**src/rtl/vgen_flash_player.sv**
```systemverilog
// Animated flash video generator: streams cfg_n_frames frames from SPI flash,
// one panel row per flash read, expands RGB888/RGB565 pixels and writes them
// into the hub75 frame-buffer write port with row commits and frame swaps.
module vgen_flash_player #(
  parameter int N_BANKS  = 2,
  parameter int N_ROWS   = 32,
  parameter int N_COLS   = 64,
  parameter int N_PLANES = 8,
  parameter int ADDR_W   = 24,
  localparam int R       = N_BANKS * N_ROWS,
  localparam int ROW_W   = (R > 1) ? $clog2(R) : 1,
  localparam int COL_W   = (N_COLS > 1) ? $clog2(N_COLS) : 1
) (
  input  logic                  clk,
  input  logic                  rst,
  input  logic                  cfg_en,
  input  logic [ADDR_W-1:0]     cfg_base_addr,
  input  logic [7:0]            cfg_n_frames,
  input  logic                  cfg_fmt,
  input  logic                  cfg_loop,
  input  logic [15:0]           cfg_hold,
  output logic [ADDR_W-1:0]     sr_addr,
  output logic [15:0]           sr_len,
  output logic                  sr_go,
  input  logic                  sr_rdy,
  input  logic [7:0]            sr_data,
  input  logic                  sr_valid,
  output logic [ROW_W-1:0]      fbw_row_addr,
  output logic [COL_W-1:0]      fbw_col_addr,
  output logic [3*N_PLANES-1:0] fbw_data,
  output logic                  fbw_wren,
  output logic                  fbw_row_store,
  output logic                  fbw_row_swap,
  input  logic                  fbw_row_rdy,
  output logic                  frame_swap,
  input  logic                  frame_rdy,
  output logic [7:0]            status_frame,
  output logic                  status_done
);

  typedef enum logic [2:0] {
    S_IDLE, S_REQ, S_DATA, S_STORE, S_FSWAP, S_NEXT, S_DONE
  } state_e;

  state_e                state_q;
  logic [ADDR_W-1:0]     base_q, addr_q, sr_addr_q;
  logic [7:0]            n_frames_q, frame_q;
  logic                  fmt_q, loop_q;
  logic [ROW_W-1:0]      row_q, fbw_row_addr_q;
  logic [COL_W-1:0]      col_q, fbw_col_addr_q;
  logic [1:0]            byte_q;
  logic [15:0]           pix_q, hold_q, sr_len_q;
  logic [3*N_PLANES-1:0] fbw_data_q;
  logic                  sr_go_q, fbw_wren_q, fbw_row_store_q, frame_swap_q, status_done_q;

  // Row size in bytes for the latched format; constants selected, no multiplier.
  logic [15:0] row_bytes;
  logic        last_byte;
  logic [23:0] pixel_in;
  assign row_bytes = fmt_q ? 16'(2 * N_COLS) : 16'(3 * N_COLS);
  assign last_byte = (byte_q == (fmt_q ? 2'd1 : 2'd2));
  // Bytes already shifted in plus the byte arriving now; RGB565 uses the low 16 bits.
  assign pixel_in  = {pix_q, sr_data};

  logic [7:0]            r8, g8, b8;
  logic [3*N_PLANES-1:0] pix_exp;

  // Expand the assembled pixel to 8 bits per channel, then keep the top N_PLANES bits.
  always_comb begin
    // NOTE: every always_comb output gets a default first so no path can infer a latch.
    r8 = 8'd0;
    g8 = 8'd0;
    b8 = 8'd0;
    if (fmt_q) begin
      r8 = {pixel_in[15:11], pixel_in[15:13]};
      g8 = {pixel_in[10:5],  pixel_in[10:9]};
      b8 = {pixel_in[4:0],   pixel_in[4:2]};
    end else begin
      {r8, g8, b8} = pixel_in;
    end
    pix_exp = {r8[7 -: N_PLANES], g8[7 -: N_PLANES], b8[7 -: N_PLANES]};
  end

  // Playback sequencer: flash requests, pixel writes, row commits and frame swaps.
  always_ff @(posedge clk) begin
    // NOTE: sequential state uses non-blocking assignments so every register sees pre-edge values.
    if (rst) begin
      state_q         <= S_IDLE;
      base_q          <= '0;
      addr_q          <= '0;
      n_frames_q      <= 8'd1;
      frame_q         <= 8'd0;
      fmt_q           <= 1'b0;
      loop_q          <= 1'b0;
      row_q           <= '0;
      col_q           <= '0;
      byte_q          <= 2'd0;
      pix_q           <= 16'd0;
      hold_q          <= 16'd0;
      sr_addr_q       <= '0;
      sr_len_q        <= 16'd0;
      sr_go_q         <= 1'b0;
      fbw_row_addr_q  <= '0;
      fbw_col_addr_q  <= '0;
      fbw_data_q      <= '0;
      fbw_wren_q      <= 1'b0;
      fbw_row_store_q <= 1'b0;
      frame_swap_q    <= 1'b0;
      status_done_q   <= 1'b0;
    end else begin
      // Pulses last exactly one cycle unless re-asserted below.
      sr_go_q         <= 1'b0;
      fbw_wren_q      <= 1'b0;
      fbw_row_store_q <= 1'b0;
      frame_swap_q    <= 1'b0;
      if (hold_q != 16'd0) hold_q <= hold_q - 16'd1;

      case (state_q)
        S_IDLE: begin
          status_done_q <= 1'b0;
          if (cfg_en) begin
            base_q     <= cfg_base_addr;
            n_frames_q <= (cfg_n_frames == 8'd0) ? 8'd1 : cfg_n_frames;
            fmt_q      <= cfg_fmt;
            loop_q     <= cfg_loop;
            addr_q     <= cfg_base_addr;
            row_q      <= '0;
            frame_q    <= 8'd0;
            state_q    <= S_REQ;
          end
        end
        S_REQ: begin
          if (sr_rdy) begin
            sr_go_q   <= 1'b1;
            sr_addr_q <= addr_q;
            sr_len_q  <= row_bytes - 16'd1;
            col_q     <= '0;
            byte_q    <= 2'd0;
            state_q   <= S_DATA;
          end
        end
        S_DATA: begin
          if (sr_valid) begin
            pix_q <= pixel_in[15:0];
            if (last_byte) begin
              byte_q         <= 2'd0;
              fbw_wren_q     <= 1'b1;
              fbw_data_q     <= pix_exp;
              fbw_col_addr_q <= col_q;
              fbw_row_addr_q <= row_q;
              col_q          <= col_q + COL_W'(1);
              if (col_q == COL_W'(N_COLS - 1)) state_q <= S_STORE;
            end else begin
              byte_q <= byte_q + 2'd1;
            end
          end
        end
        S_STORE: begin
          if (fbw_row_rdy) begin
            fbw_row_store_q <= 1'b1;
            fbw_row_addr_q  <= row_q;
            addr_q          <= addr_q + ADDR_W'(row_bytes);
            if (row_q == ROW_W'(R - 1)) begin
              state_q <= S_FSWAP;
            end else begin
              row_q   <= row_q + ROW_W'(1);
              state_q <= S_REQ;
            end
          end
        end
        S_FSWAP: begin
          if ((hold_q == 16'd0) && frame_rdy) begin
            frame_swap_q <= 1'b1;
            hold_q       <= cfg_hold;
            state_q      <= S_NEXT;
          end
        end
        S_NEXT: begin
          if (frame_q < n_frames_q - 8'd1) begin
            frame_q <= frame_q + 8'd1;
            row_q   <= '0;
            state_q <= S_REQ;
          end else if (loop_q && cfg_en) begin
            base_q     <= cfg_base_addr;
            n_frames_q <= (cfg_n_frames == 8'd0) ? 8'd1 : cfg_n_frames;
            fmt_q      <= cfg_fmt;
            loop_q     <= cfg_loop;
            addr_q     <= cfg_base_addr;
            frame_q    <= 8'd0;
            row_q      <= '0;
            state_q    <= S_REQ;
          end else if (!loop_q) begin
            status_done_q <= 1'b1;
            state_q       <= S_DONE;
          end else begin
            state_q <= S_IDLE;
          end
        end
        S_DONE: begin
          if (!cfg_en) begin
            status_done_q <= 1'b0;
            state_q       <= S_IDLE;
          end
        end
        default: state_q <= S_IDLE;
      endcase
    end
  end

  assign sr_addr       = sr_addr_q;
  assign sr_len        = sr_len_q;
  assign sr_go         = sr_go_q;
  assign fbw_row_addr  = fbw_row_addr_q;
  assign fbw_col_addr  = fbw_col_addr_q;
  assign fbw_data      = fbw_data_q;
  assign fbw_wren      = fbw_wren_q;
  assign fbw_row_store = fbw_row_store_q;
  assign fbw_row_swap  = fbw_row_store_q;
  assign frame_swap    = frame_swap_q;
  assign status_frame  = frame_q;
  assign status_done   = status_done_q;

endmodule

```
**config.mk**
```make
export PLATFORM = ihp-sg13g2
export DESIGN_NAME = vgen_flash_player
export DESIGN_NICKNAME = d
export VERILOG_FILES = /design/src/rtl/vgen_flash_player.sv
export SDC_FILE = /design/constraint.sdc
export NUM_CORES = 1
export LEC_CHECK = 0
export ABC_AREA = 1
export BUFFER_PORTS_ARGS = -buffer_cell sg13g2_buf_2
export CAP_MARGIN = 20
export CORE_AREA = 20 20 184 187
export DETAILED_ROUTE_END_ITERATION = 8
export DIE_AREA = 0 0 204 207
export HOLD_SLACK_MARGIN = 0.15
export PLACE_DENSITY = 0.8
export SLEW_MARGIN = 40
export SYNTH_ARGS = -nofsm -noshare
export SYNTH_HDL_FRONTEND = slang
export SYNTH_SLANG_ARGS = --single-unit
```
**constraint.sdc**
```tcl
create_clock -name clk -period 2.4 [get_ports clk]
set_input_delay 0.12 -clock clk [delete_from_list [all_inputs] [get_ports clk]]
set_output_delay 0.12 -clock clk [all_outputs]
set_load 0.05 [all_outputs]
```
==> results of run 1 <==
## kinds of logic (layout without fill, tap and decap cells)
kind of cell              Yosys count  count (layout)  share of synthesized area, %
DFF                               159             159                          52.9
and+or+nand+nor                   308             308                          18.0
AOI/OAI and AO/OA                 299             299                          18.5
xor gates and xnor gates           24              24                          2.37
buffers and inverters             187             467                          8.01
other                               2             167                        0.0986
## sequential cells by signal, indices dropped and copies added (netlist names), 2 cells and up
name and cells:
addr_q 24, byte_q 2, col_q 6, fbw_col_addr 6
fbw_data 24, fbw_row_addr 6, hold_q 16, n_frames_q 8
pix_q 16, row_q 6, sr_addr 24, sr_len 3
state_q 3, status_frame 8
## power breakdown
part / internal, mW / switching (mW)
clock network: 1.98 / 0.878
registers: 4.39 / 0.249
logic: 0.875 / 1.64
total: 7.24 / 2.77
## area by class of cell
class                      instances  share of cell area [%]
sequential                       159                    39.0
inverter                         115                    3.17
tie                              167                    6.06
multi-input combinational        631                    28.7
timing repair buffer             302                    15.6
clock buffer                      49                    7.52
clock inverter                     1                  0.0272
## layer usage
layer / vias up / GRT usage, %
Metal2: 3443 / 26.7
Metal1: 4071 / -
Metal5: - / 0
Metal3: 180 / 14.7
Metal4: 0 / 0.350
## cells in the mapped netlist, types with 4 or more instances
cell type  count
a21oi_1      175
dfrbpq_1     159
o21ai_1      117
inv_1        113
nand2_1       78
nor2_1        72
buf_1         70
nand3_1       41
nor3_1        31
nor2b_1       27
nand2_2       23
xnor2_1       21
nand2b_1       6
nand4_1        6
a22oi_1        5
nor2_2         5
and3_1         4
nor3_2         4
## cells in the final DEF, fill, tap and decap left out, drive strengths merged, types with 5 or more instances in the layout
master         n
a21oi        175
a22oi          5
buf          284
dfrbpq       159
dlygate4sd3   67
inv          116
nand2        101
nand2b         6
nand3         41
nand4          6
nor2          77
nor2b         28
nor3          35
o21ai        117
tiehi        159
tielo          8
xnor2         21
## critical path: cells and delay by family (launching register included)
| family | cells | cell delay [ns] |
|---|---|---|
| AOI/OAI and AO/OA | 1 | 0.07 |
| buffers and inverters | 2 | 0.46 |
| DFF | 1 | 0.19 |
| and+or+nand+nor | 13 | 1.48 |
## worst max path at each step
| stage | from | endpoint | cells after the start |
|---|---|---|---|
| after floorplan | hold_q[0]$_SDFF_PP0_ | hold_q[10]$_SDFF_PP0_ | 18 |
| after global placement | hold_q[0]$_SDFF_PP0_ | hold_q[2]$_SDFF_PP0_ | 18 |
| after detailed placement | hold_q[0]$_SDFF_PP0_ | hold_q[2]$_SDFF_PP0_ | 18 |
| after CTS | hold_q[0]$_SDFF_PP0_ | hold_q[9]$_SDFF_PP0_ | 16 |
| after global routing | hold_q[0]$_SDFF_PP0_ | hold_q[13]$_SDFF_PP0_ | 16 |
| final | hold_q[0]$_SDFF_PP0_ | hold_q[9]$_SDFF_PP0_ | 16 |
## metrics by stage
stage               util [%]  instances  total power [mW]  TNS, ns
floorplan                  -       1144              6.33        0
global placement        64.9       1291              6.93        0
CTS                     74.7       1408              9.96        0
global route            75.2       1424              10.5   -0.268
detailed placement      64.9       1291              7.01        0
finish                  75.2       1424              10.0        0
## what timing repair did
action,CTS,global route
gates resized for setup,0,2
hold buffers,67,0
endpoints found under the setup margin,0,41
hold endpoints to repair,84,0
setup buffers,0,16
==> metrics, run 1 <==
Clk pin slew, worst setup/hold paths=0.03 ns; CTS Buf Count=49; Ports=about 160; power density cells=501 mW/mm^2; Fill cells=roughly 1,200; most used cell, CP=nor2_2; Syn. warnings=1; f_max=between 400 and 500 MHz; Synth Cell Area=around 0.015 sq mm; reg2reg start=hold_q[0]$_SDFF_PP0_; CTS H-tree lvls=5; Crit. End Element=register; layout cell share with drive strength beyond 1=between 15 and 20%; post-synthesis cell count=between 900 and 1,000; HP Start=sr_addr[10]$_SDFFE_PP0P_; highest-delay cell along the critical path=dlygate4sd3_1; Hold Path Depth=2; total length of routed Metal3 wires=roughly 13,000 um; post-synth top area share=a little over half; NumNets Final=between 1,000 and 1,500; area of the multi-input gates=between 0.005 and 0.006 sq mm; Synth Area per Inst=roughly 15 sq um; 1st-iter DRT viols=397; Max Used Layer=Metal4; Setup Skew=slightly above 0.006 ns; Final Hold Viols=0; period utilisation layout=approximately 96%; # Max-Cap Violations=0; Die W=204 um; routed vias/inst=5.40; worst r2r dst=hold_q[9]$_SDFF_PP0_; pin count of the biggest net entering global routing=17; Tightest Pin Transition=about 0.33 ns; Leakage=558 nW; Tapcell Cnt=0; total track usage=about 10%; Post-Place Cell Area=0.0173 sq mm; Yosys reg bits=about 160; final non-filler cell area=around 0.02 sq mm; r2r setup slk=~0.092 ns; max incr delay on CP=between 0.4 and 0.5 ns; largest area contributor in the synthesized netlist=dfrbpq_1; Worst setup SP type=register; peak supply drop=slightly above 6 mV; Antenna Nets Post-Route=0; total grt overflow=0; status=complete, but fails checks; Clock Sink Count=approximately 160; WP data required=about 2.6 ns; Place WS=between 0.1 and 0.15 ns; first-pass GRT wire length=approximately 50,000 um; clk buf depth=3; PortBufs=between 100 and 150; # DRC=0; root buffer cell=buf_8; min cycle time layout=approximately 2.3 ns; global placement routability congestion=~0.55; top_reg_cell synth=dfrbpq_1; Pins Over Slew Limit=0; clock latency on the worst-skew pair=~0.37 ns; crit-path cells=nor2_2 -> nand2_2 -> nor2_2 -> nand2_2 -> nor2_2 -> nand2_2 -> nor2_2 -> nand3_1 -> nor3_2 -> nand3_1 -> nor3_2 -> inv_4 -> nor2b_2 -> nand3_1 -> dlygate4sd3_1 -> a21oi_1; Setup WS post-layout=roughly 0.092 ns; top cells by area, synth=dfrbpq_1 53%, a21oi_1 11%, o21ai_1 7.2%, inv_1 4.2%, nand2_1 3.8%; 1st-pass router iterations=5; Metal4 WL post-DR=about 1200 um; Min-Delay Endpoint=sr_addr[10]$_SDFFE_PP0P_; worst relative slew slack=a little under 90%; FP Rows=43; crit path kind=register to register; wire length per cell=roughly 23 um; Area growth syn-to-layout=35.9%; DIE HEIGHT=207 um; register area share after synthesis=52.9%; TritonCTS clock tree=built; vias in the first global route=slightly below 8,000; DIE AREA=~0.042 sq mm; Post-Route WL=approximately 32,000 um; crit path DAT=between 2 and 3 ns; violated checks=fanout limit; Hold Slack=between 0.2 and 0.3 ns; pins over their fanout limit=1; hpwl dp=between 20,000 and 25,000 um; Ant. Diodes=0; Netlist cell types=32; HP Class=register to register; Initial Util=around 55%; via count=7,694; Worst R2R Path Depth=16; setup violators final=0; register area=0.00779 sq mm; core area=around 0.027 sq mm; WL Metal2=between 15,000 and 20,000 um; CP Max Fanout=5; initial antenna violation count=0
(Power assumes the default switching activity.)
==> run 2: changes to the inputs <==
- ABC_AREA: 1 -> not set
- CORE_AREA: 20 20 184 187 -> 20 20 187 190
- DIE_AREA: 0 0 204 207 -> 0 0 207 210
- PLACE_DENSITY: 0.8 -> 0.81
- RECOVER_POWER: not set -> 100
==> run 2 against run 1 <==
The run still ends with fanout limit unresolved. Hold slack gained 0.0063 ns. Via count is 5.3% higher. Sequential cell count is the same. Cell area grew 2.1%. Worst setup slack improved by 0.13 ns. Non-clock buffer count shrank 9. Final cell count increased by 0.84%. Global-route usage up 0.47 points. Sequential share of layout area decreased by 0.82 points. Critical endpoint is now hold_q[1]$_SDFF_PP0_.
==> metrics, run 2 <==
CP Max Fanout=5 (unchanged); TritonCTS clock tree=built; CTS H-tree lvls=5 (unchanged); post-layout util=73.7% (-1.4 points); Buf/Inv on CP=1 (-1); min cycle time layout=2.18 ns (-0.133 ns); total track usage=10.5% (+0.47 points); largest area contributor in the synthesized netlist=dfrbpq_1; part of the power in registers=47.8% (+1.5 points); first-pass GRT wire length=53,400 um (+7.1%); RSZ-0062 raised after global routing=false; largest family of logic cells by synthesized area=simple AND/OR/NAND/NOR gates; Crit. End Element=register; power density cells=436 mW/mm^2 (-13%); Yosys reg bits=159 (unchanged); Min-Delay Endpoint=sr_addr[3]$_SDFFE_PP0P_; period utilisation layout=90.6% (-5.5 points); Comb power frac=19.9% (-5.3 points); critical path's top delay family=simple AND/OR/NAND/NOR gates; Setup Skew=0.0117 ns (+0.00553 ns); reg2reg start=hold_q[0]$_SDFF_PP0_; setup violators final=0 (unchanged); Pins Over Slew Limit=0 (unchanged); xor-xnor portion of the synthesized cell area=1.67% (-0.70 points); Ports=155 (unchanged); Max Used Layer=Metal4; Hold Slack=0.290 ns (+0.00630 ns); Fill cells=1,297 (+12%); Sw Ratio=24.4% (-3.2 points); global placement routability congestion=0.521 (-6.0%); cell with the most instances after synthesis=dfrbpq_1; Hold Path Depth=2 (unchanged); Netlist cell types=35 (+9.4%); clock power share=32.3% (+3.8 points); crit-path cells=or4_1 -> nor4_2 -> nand2_1 -> nor3_2 -> nand2b_2 -> nor3_2 -> nand3_1 -> a21oi_1 -> dlygate4sd3_1; f_max=460 MHz (+6.1%); Final Hold Viols=0 (unchanged); DIE AREA=0.0435 sq mm (+2.9%); Clk pin slew, worst setup/hold paths=0.03 ns (about the same); Pwr Total=8.90 mW (-11%); status=complete, but fails checks; Post-Place Cell Area=0.0179 sq mm (+3.7%); Antenna Nets Post-Route=0 (unchanged); total grt overflow=0 (unchanged); Synth Cell Area=0.0156 sq mm (+6.3%); Syn. warnings=1 (unchanged); Final Instance Count excl. Fillers=1,436 (+0.84%); mux cell area share after synthesis=2.90% (+2.9 points); Place WS=0.382 ns (+0.262 ns); clk buf depth=3 (unchanged); top cells by area, synth=dfrbpq_1 50%, nand2_1 7.3%, a21oi_1 7.0%, nor2_1 4.7%, buf_1 3.7%; register area share after synthesis=49.8% (-3.1 points); via count=8,104 (+5.3%); WP data required=2.65 ns (about the same); peak supply drop=33.9 mV (+460%); most used cell, CP=nor3_2; root buffer cell=buf_8; most frequent cells after synthesis=159 x dfrbpq_1, 158 x nand2_1, 120 x a21oi_1; # DRC=0 (unchanged); NumNets Final=1,502 (+0.81%); r2r setup slk=0.22 ns (+0.13 ns); post-synthesis compound-gate area fraction=14.5% (-4.1 points); final non-filler cell area=0.0204 sq mm (+2.1%); total length of routed Metal3 wires=13,300 um (+0.42%); Initial Util=56.5% (+1.2 points); routed vias/inst=5.64 (+4.4%); hpwl dp=24,500 um (+5.6%); HP Class=register to register; FP Rows=44 (+2.3%); initial antenna violation count=0 (unchanged); Post-Place Cells=1,315 (+1.9%); layout cell share with drive strength beyond 1=8.57% (-8.4 points); 1st-pass router iterations=5 (unchanged); violated checks=fanout limit; Worst R2R Path Depth=9 (-7); setup TNS=0 ns (unchanged); post-synthesis cell count=1,025 (+4.7%); Tightest Pin Transition=0.376 ns (+0.0473 ns); worst relative slew slack=85.0% (-1.9 points); 1st-iter DRT viols=392 (-1.3%); wire length per cell=23.9 um (+5.7%); Ant. Diodes=0 (unchanged); crit path DAT=2.42 ns (-0.13 ns); Clock Sink Count=159 (unchanged); P_int=6.72 mW (-7.2%); Worst setup SP type=register; max incr delay on CP=0.40 ns (about the same); Leakage=578 nW (+3.5%); Tapcell Cnt=0 (unchanged); PortBufs=146 (unchanged); DIE HEIGHT=210 um (+1.4%); CTS Buf Count=49 (unchanged); post-synth top area share=49.8% (-3.1 points); crit path kind=register to register; clock latency on the worst-skew pair=0.38 ns (about the same); switching power total=2.17 mW (-22%); HP Start=addr_q[3]$_SDFFE_PP0P_; top_reg_cell synth=dfrbpq_1; core area=0.0277 sq mm (+4.1%); pin count of the biggest net entering global routing=17 (unchanged); Post-Route WL=34,300 um (+6.6%); vias in the first global route=8,086 (+5.2%); Area growth syn-to-layout=30.5%; pins over their fanout limit=1 (unchanged); highest-delay cell along the critical path=dlygate4sd3_1; Synth Area per Inst=15.3 sq um (+1.6%); Setup WS post-layout=0.225 ns (+0.133 ns); Die W=207 um (+1.5%); # Max-Cap Violations=0 (unchanged); WL Metal2=19,200 um (+8.4%); postcts setup bufs=0 (unchanged); worst r2r dst=hold_q[1]$_SDFF_PP0_; simple-gate portion of the synthesized area=24.0% (+5.9 points); most frequent cells in the layout=159 x dfrbpq_1, 159 x tiehi, 158 x nand2_1, 158 x buf_1, 120 x a21oi_1; Metal4 WL post-DR=1820 um (+47%)
==> run 2: cell types whose count changed after synthesis, moves of 14 or more <==
cell / delta
o21ai_1: -73
a21oi_1: -55
nand2_2: -23
mux2_1: +25
a21o_1: +16
nand2_1: +80
nor2b_1: -17
a221oi_1: +14
nand3_1: -24
nand2b_1: +38
a22oi_1: +24
inv_1: -59
and2_1: +18
nor2_1: +30
==> run 2: cells by family after synthesis <==
group                  Yosys count
AND/OR/NAND/NOR                443
buffers and inverters          151
multiplexers                    25
other                            2
XOR/XNOR                        18
flip-flops                     159
AO/OA/AOI/OAI                  227
==> run 2: worst register-to-register path: cells and delay by family (launching register included) <==
kind                   cells  stage delay (ns)
AND/OR/NAND/NOR            7             1.31
flip-flops                 1             0.23
buffers and inverters      1             0.40
AO/OA/AOI/OAI              1             0.12
==> run 2: how the worst max path moves through the flow <==
stage	startpoint	to	cells past startpoint
5_1_grt	n_frames_q[1]$_SDFFE_PP0P_	addr_q[1]$_SDFFE_PP0P_	11
3_3_place_gp	n_frames_q[4]$_SDFFE_PP0P_	addr_q[4]$_SDFFE_PP0P_	12
6_report	hold_q[0]$_SDFF_PP0_	hold_q[1]$_SDFF_PP0_	9
4_1_cts	n_frames_q[4]$_SDFFE_PP0P_	addr_q[15]$_SDFFE_PP0P_	11
3_5_place_dp	n_frames_q[1]$_SDFFE_PP0P_	addr_q[15]$_SDFFE_PP0P_	10
2_1_floorplan	status_frame[0]$_SDFFE_PP0P_	addr_q[15]$_SDFFE_PP0P_	12
==> run 2: metal layers <==
metal   vias up  global-route usage, %
Metal5        -                      0
Metal4        0                   1.17
Metal3      228                   14.4
Metal2     3666                   28.1
Metal1     4210                      -
==> run 2: power groups by stage <==
stage                     clock network (mW)  logic [mW]  registers [mW]
after detailed placement                   0        1.62            4.28
after floorplan                            0        1.32            4.24
after global placement                     0        1.60            4.26
final                                   2.87        1.77            4.25
after CTS                               2.90        1.73            4.25
after global routing                    3.03        1.94            4.28
==> run 2: what timing repair did <==
action,4_1_cts,5_1_grt
hold buffers,71,0
hold endpoints to repair,83,0
resized for setup,0,0
==> run 2: area by class of cell <==
type | count | area (sq um) | share of cell area [%]
Clock buffer | 49 | 1500 | 7.36
Multi-Input combinational cell | 713 | 6730 | 33.0
Sequential cell | 159 | 7790 | 38.1
Timing Repair Buffer | 293 | 2890 | 14.1
Inverter | 54 | 294 | 1.44
Clock inverter | 1 | 5.44 | 0.0267
Tie cell | 167 | 1210 | 5.93
==> run 3: changes to the inputs <==
- CORE_AREA: 20 20 187 190 -> 20 20 256 142
- DIE_AREA: 0 0 207 210 -> 0 0 276 162
==> run 3 against run 2 <==
The flow still finishes with violations (fanout limit). Utilization about the same. Sequential share of layout area up 0.12 points. Routed wire length down 0.11%. Cell area down 0.31%. Clock power about the same. Fmax down 1.4%. Sequential power about the same. Register-to-register slack worse by 0.03 ns. Via count up 0.99%. Critical path depth up 3. Sequential cell count unchanged. Combinational power about the same. Critical path type unchanged. Largest cell class unchanged.
==> metrics, run 3 (same netlist as run 2, synthesis figures left out) <==
status=complete, but fails checks; violated checks=fanout limit; 1st-pass router iterations=5 (unchanged); 1st-iter DRT viols=561 (+43%); Setup Skew=0.00980 ns (-0.00189 ns); crit path kind=register to register; total length of routed Metal3 wires=12,900 um (-3.7%); wire length per cell=23.9 um (+0.10%); RSZ-0062 raised after global routing=false; PortBufs=146 (unchanged); Ant. Diodes=0 (unchanged); f_max=453 MHz (-1.4%); Pins Over Slew Limit=0 (unchanged); Antenna Nets Post-Route=0 (unchanged); routed vias/inst=5.71 (+1.2%); global placement routability congestion=0.522 (+0.13%); WL Metal2=20,000 um (+4.4%); WP data required=2.65 ns (about the same); pin count of the biggest net entering global routing=17 (unchanged); Worst setup SP type=register; total grt overflow=0 (unchanged); Place WS=0.242 ns (-0.140 ns); Hold Slack=0.273 ns (-0.0171 ns); total track usage=10.0% (-0.49 points); DIE AREA=0.0447 sq mm (+2.9%); CP Max Fanout=8 (+3); Tightest Pin Transition=0.400 ns (+0.0240 ns); TritonCTS clock tree=built; core area=0.0276 sq mm (-0.31%); Tapcell Cnt=0 (unchanged); peak supply drop=13.9 mV (-59%); Area growth syn-to-layout=30.1%; Final Hold Viols=0 (unchanged); crit path DAT=2.46 ns (+0.04 ns); clk buf depth=3 (unchanged); Post-Route WL=34,300 um (-0.11%); root buffer cell=buf_8; setup TNS=0 ns (unchanged); power density cells=436 mW/mm^2 (+0.16%); Ports=155 (unchanged); # DRC=0 (unchanged); via count=8,184 (+0.99%); CTS resizes=0 (unchanged); Crit. End Element=register; CTS Buf Count=49 (unchanged); vias in the first global route=8,066 (-0.25%); Leakage=583 nW (+0.96%); layout cell share with drive strength beyond 1=8.51% (-0.052 points); Clock Sink Count=159 (unchanged); clock latency on the worst-skew pair=0.37 ns (about the same); hpwl dp=25,400 um (+3.5%); # Max-Cap Violations=0 (unchanged); FP Rows=31 (-30%); Die W=276 um (+33%); DIE HEIGHT=162 um (-23%); r2r setup slk=0.19 ns (-0.03 ns); most frequent cells in the layout=159 x dfrbpq_1, 159 x tiehi, 159 x buf_1; Setup WS post-layout=0.193 ns (-0.0313 ns); HP Class=input pin to register; NumNets Final=1,499 (-0.20%); postcts setup bufs=0 (unchanged); setup violators final=0 (unchanged); period utilisation layout=91.9% (+1.3 points); Post-Place Cell Area=0.0179 sq mm (about the same); first-pass GRT wire length=54,400 um (+2.0%); Metal4 WL post-DR=1430 um (-21%); CTS H-tree lvls=5 (unchanged); min cycle time layout=2.21 ns (+0.0313 ns); pins over their fanout limit=1 (unchanged); Clk pin slew, worst setup/hold paths=0.03 ns (about the same); initial antenna violation count=0 (unchanged); worst relative slew slack=84.0% (-0.96 points); final non-filler cell area=0.0204 sq mm (-0.31%); Initial Util=56.7% (+0.17 points)
## run 3: through the flow
stage	total power [mW]	instances	util (%)
after global placement	5.84	1316	64.9
after floorplan	5.57	1190	-
after CTS	8.89	1433	74.3
final	8.88	1433	73.7
after detailed placement	5.92	1316	64.9
after global routing	9.24	1433	73.7
## run 3: final timing paths
check,startpoint,end,depth (start not counted)
max,n_frames_q[4]$_SDFFE_PP0P_,addr_q[10]$_SDFFE_PP0P_,12
min,rst,fbw_row_addr[1]$_SDFFE_PP0P_,3
max reg2reg,n_frames_q[4]$_SDFFE_PP0P_,addr_q[10]$_SDFFE_PP0P_,12
min reg2reg,status_done$_SDFFE_PP0P_,status_done$_SDFFE_PP0P_,2
## run 3: where the power goes
part	switching (mW)	internal, mW
Clock	0.911	1.98
Sequential	0.201	4.04
Combinational	1.06	0.688
Total	2.17	6.71
## run 3: area by class of cell
cell class,instances,area [sq um]
timing repair buffer,290,2830
sequential,159,7790
fill,1241,7260
multi-input combinational,713,6730
tie,167,1210
inverter,54,294
clock buffer,49,1500
clock inverter,1,5.44
## run 3: per-layer routing
metal   global-route usage [%]  share of wire, %  vias to the layer above
Metal1                       -                 -                     4214
Metal2                    28.5                58                     3682
Metal3                    13.4                37                      284
Metal4                  0.0882               4.2                        4
Metal5                       0             0.015                        -
## run 3: timing repair
item / CTS / global route
setup endpoints to repair: 0 / 0
endpoints found under the hold margin: 90 / 0
hold buffers: 67 / 0
## run 3: critical path, cell delays in order (launching register included)
cell	delay, ns
dfrbpq_1	0.20
buf_1	0.13
or3_1	0.21
o21ai_1	0.15
nand3_1	0.11
a221oi_1	0.19
a21o_1	0.16
o21ai_1	0.23
a21oi_2	0.20
buf_1	0.21
buf_1	0.13
a21oi_1	0.06
a21o_1	0.11
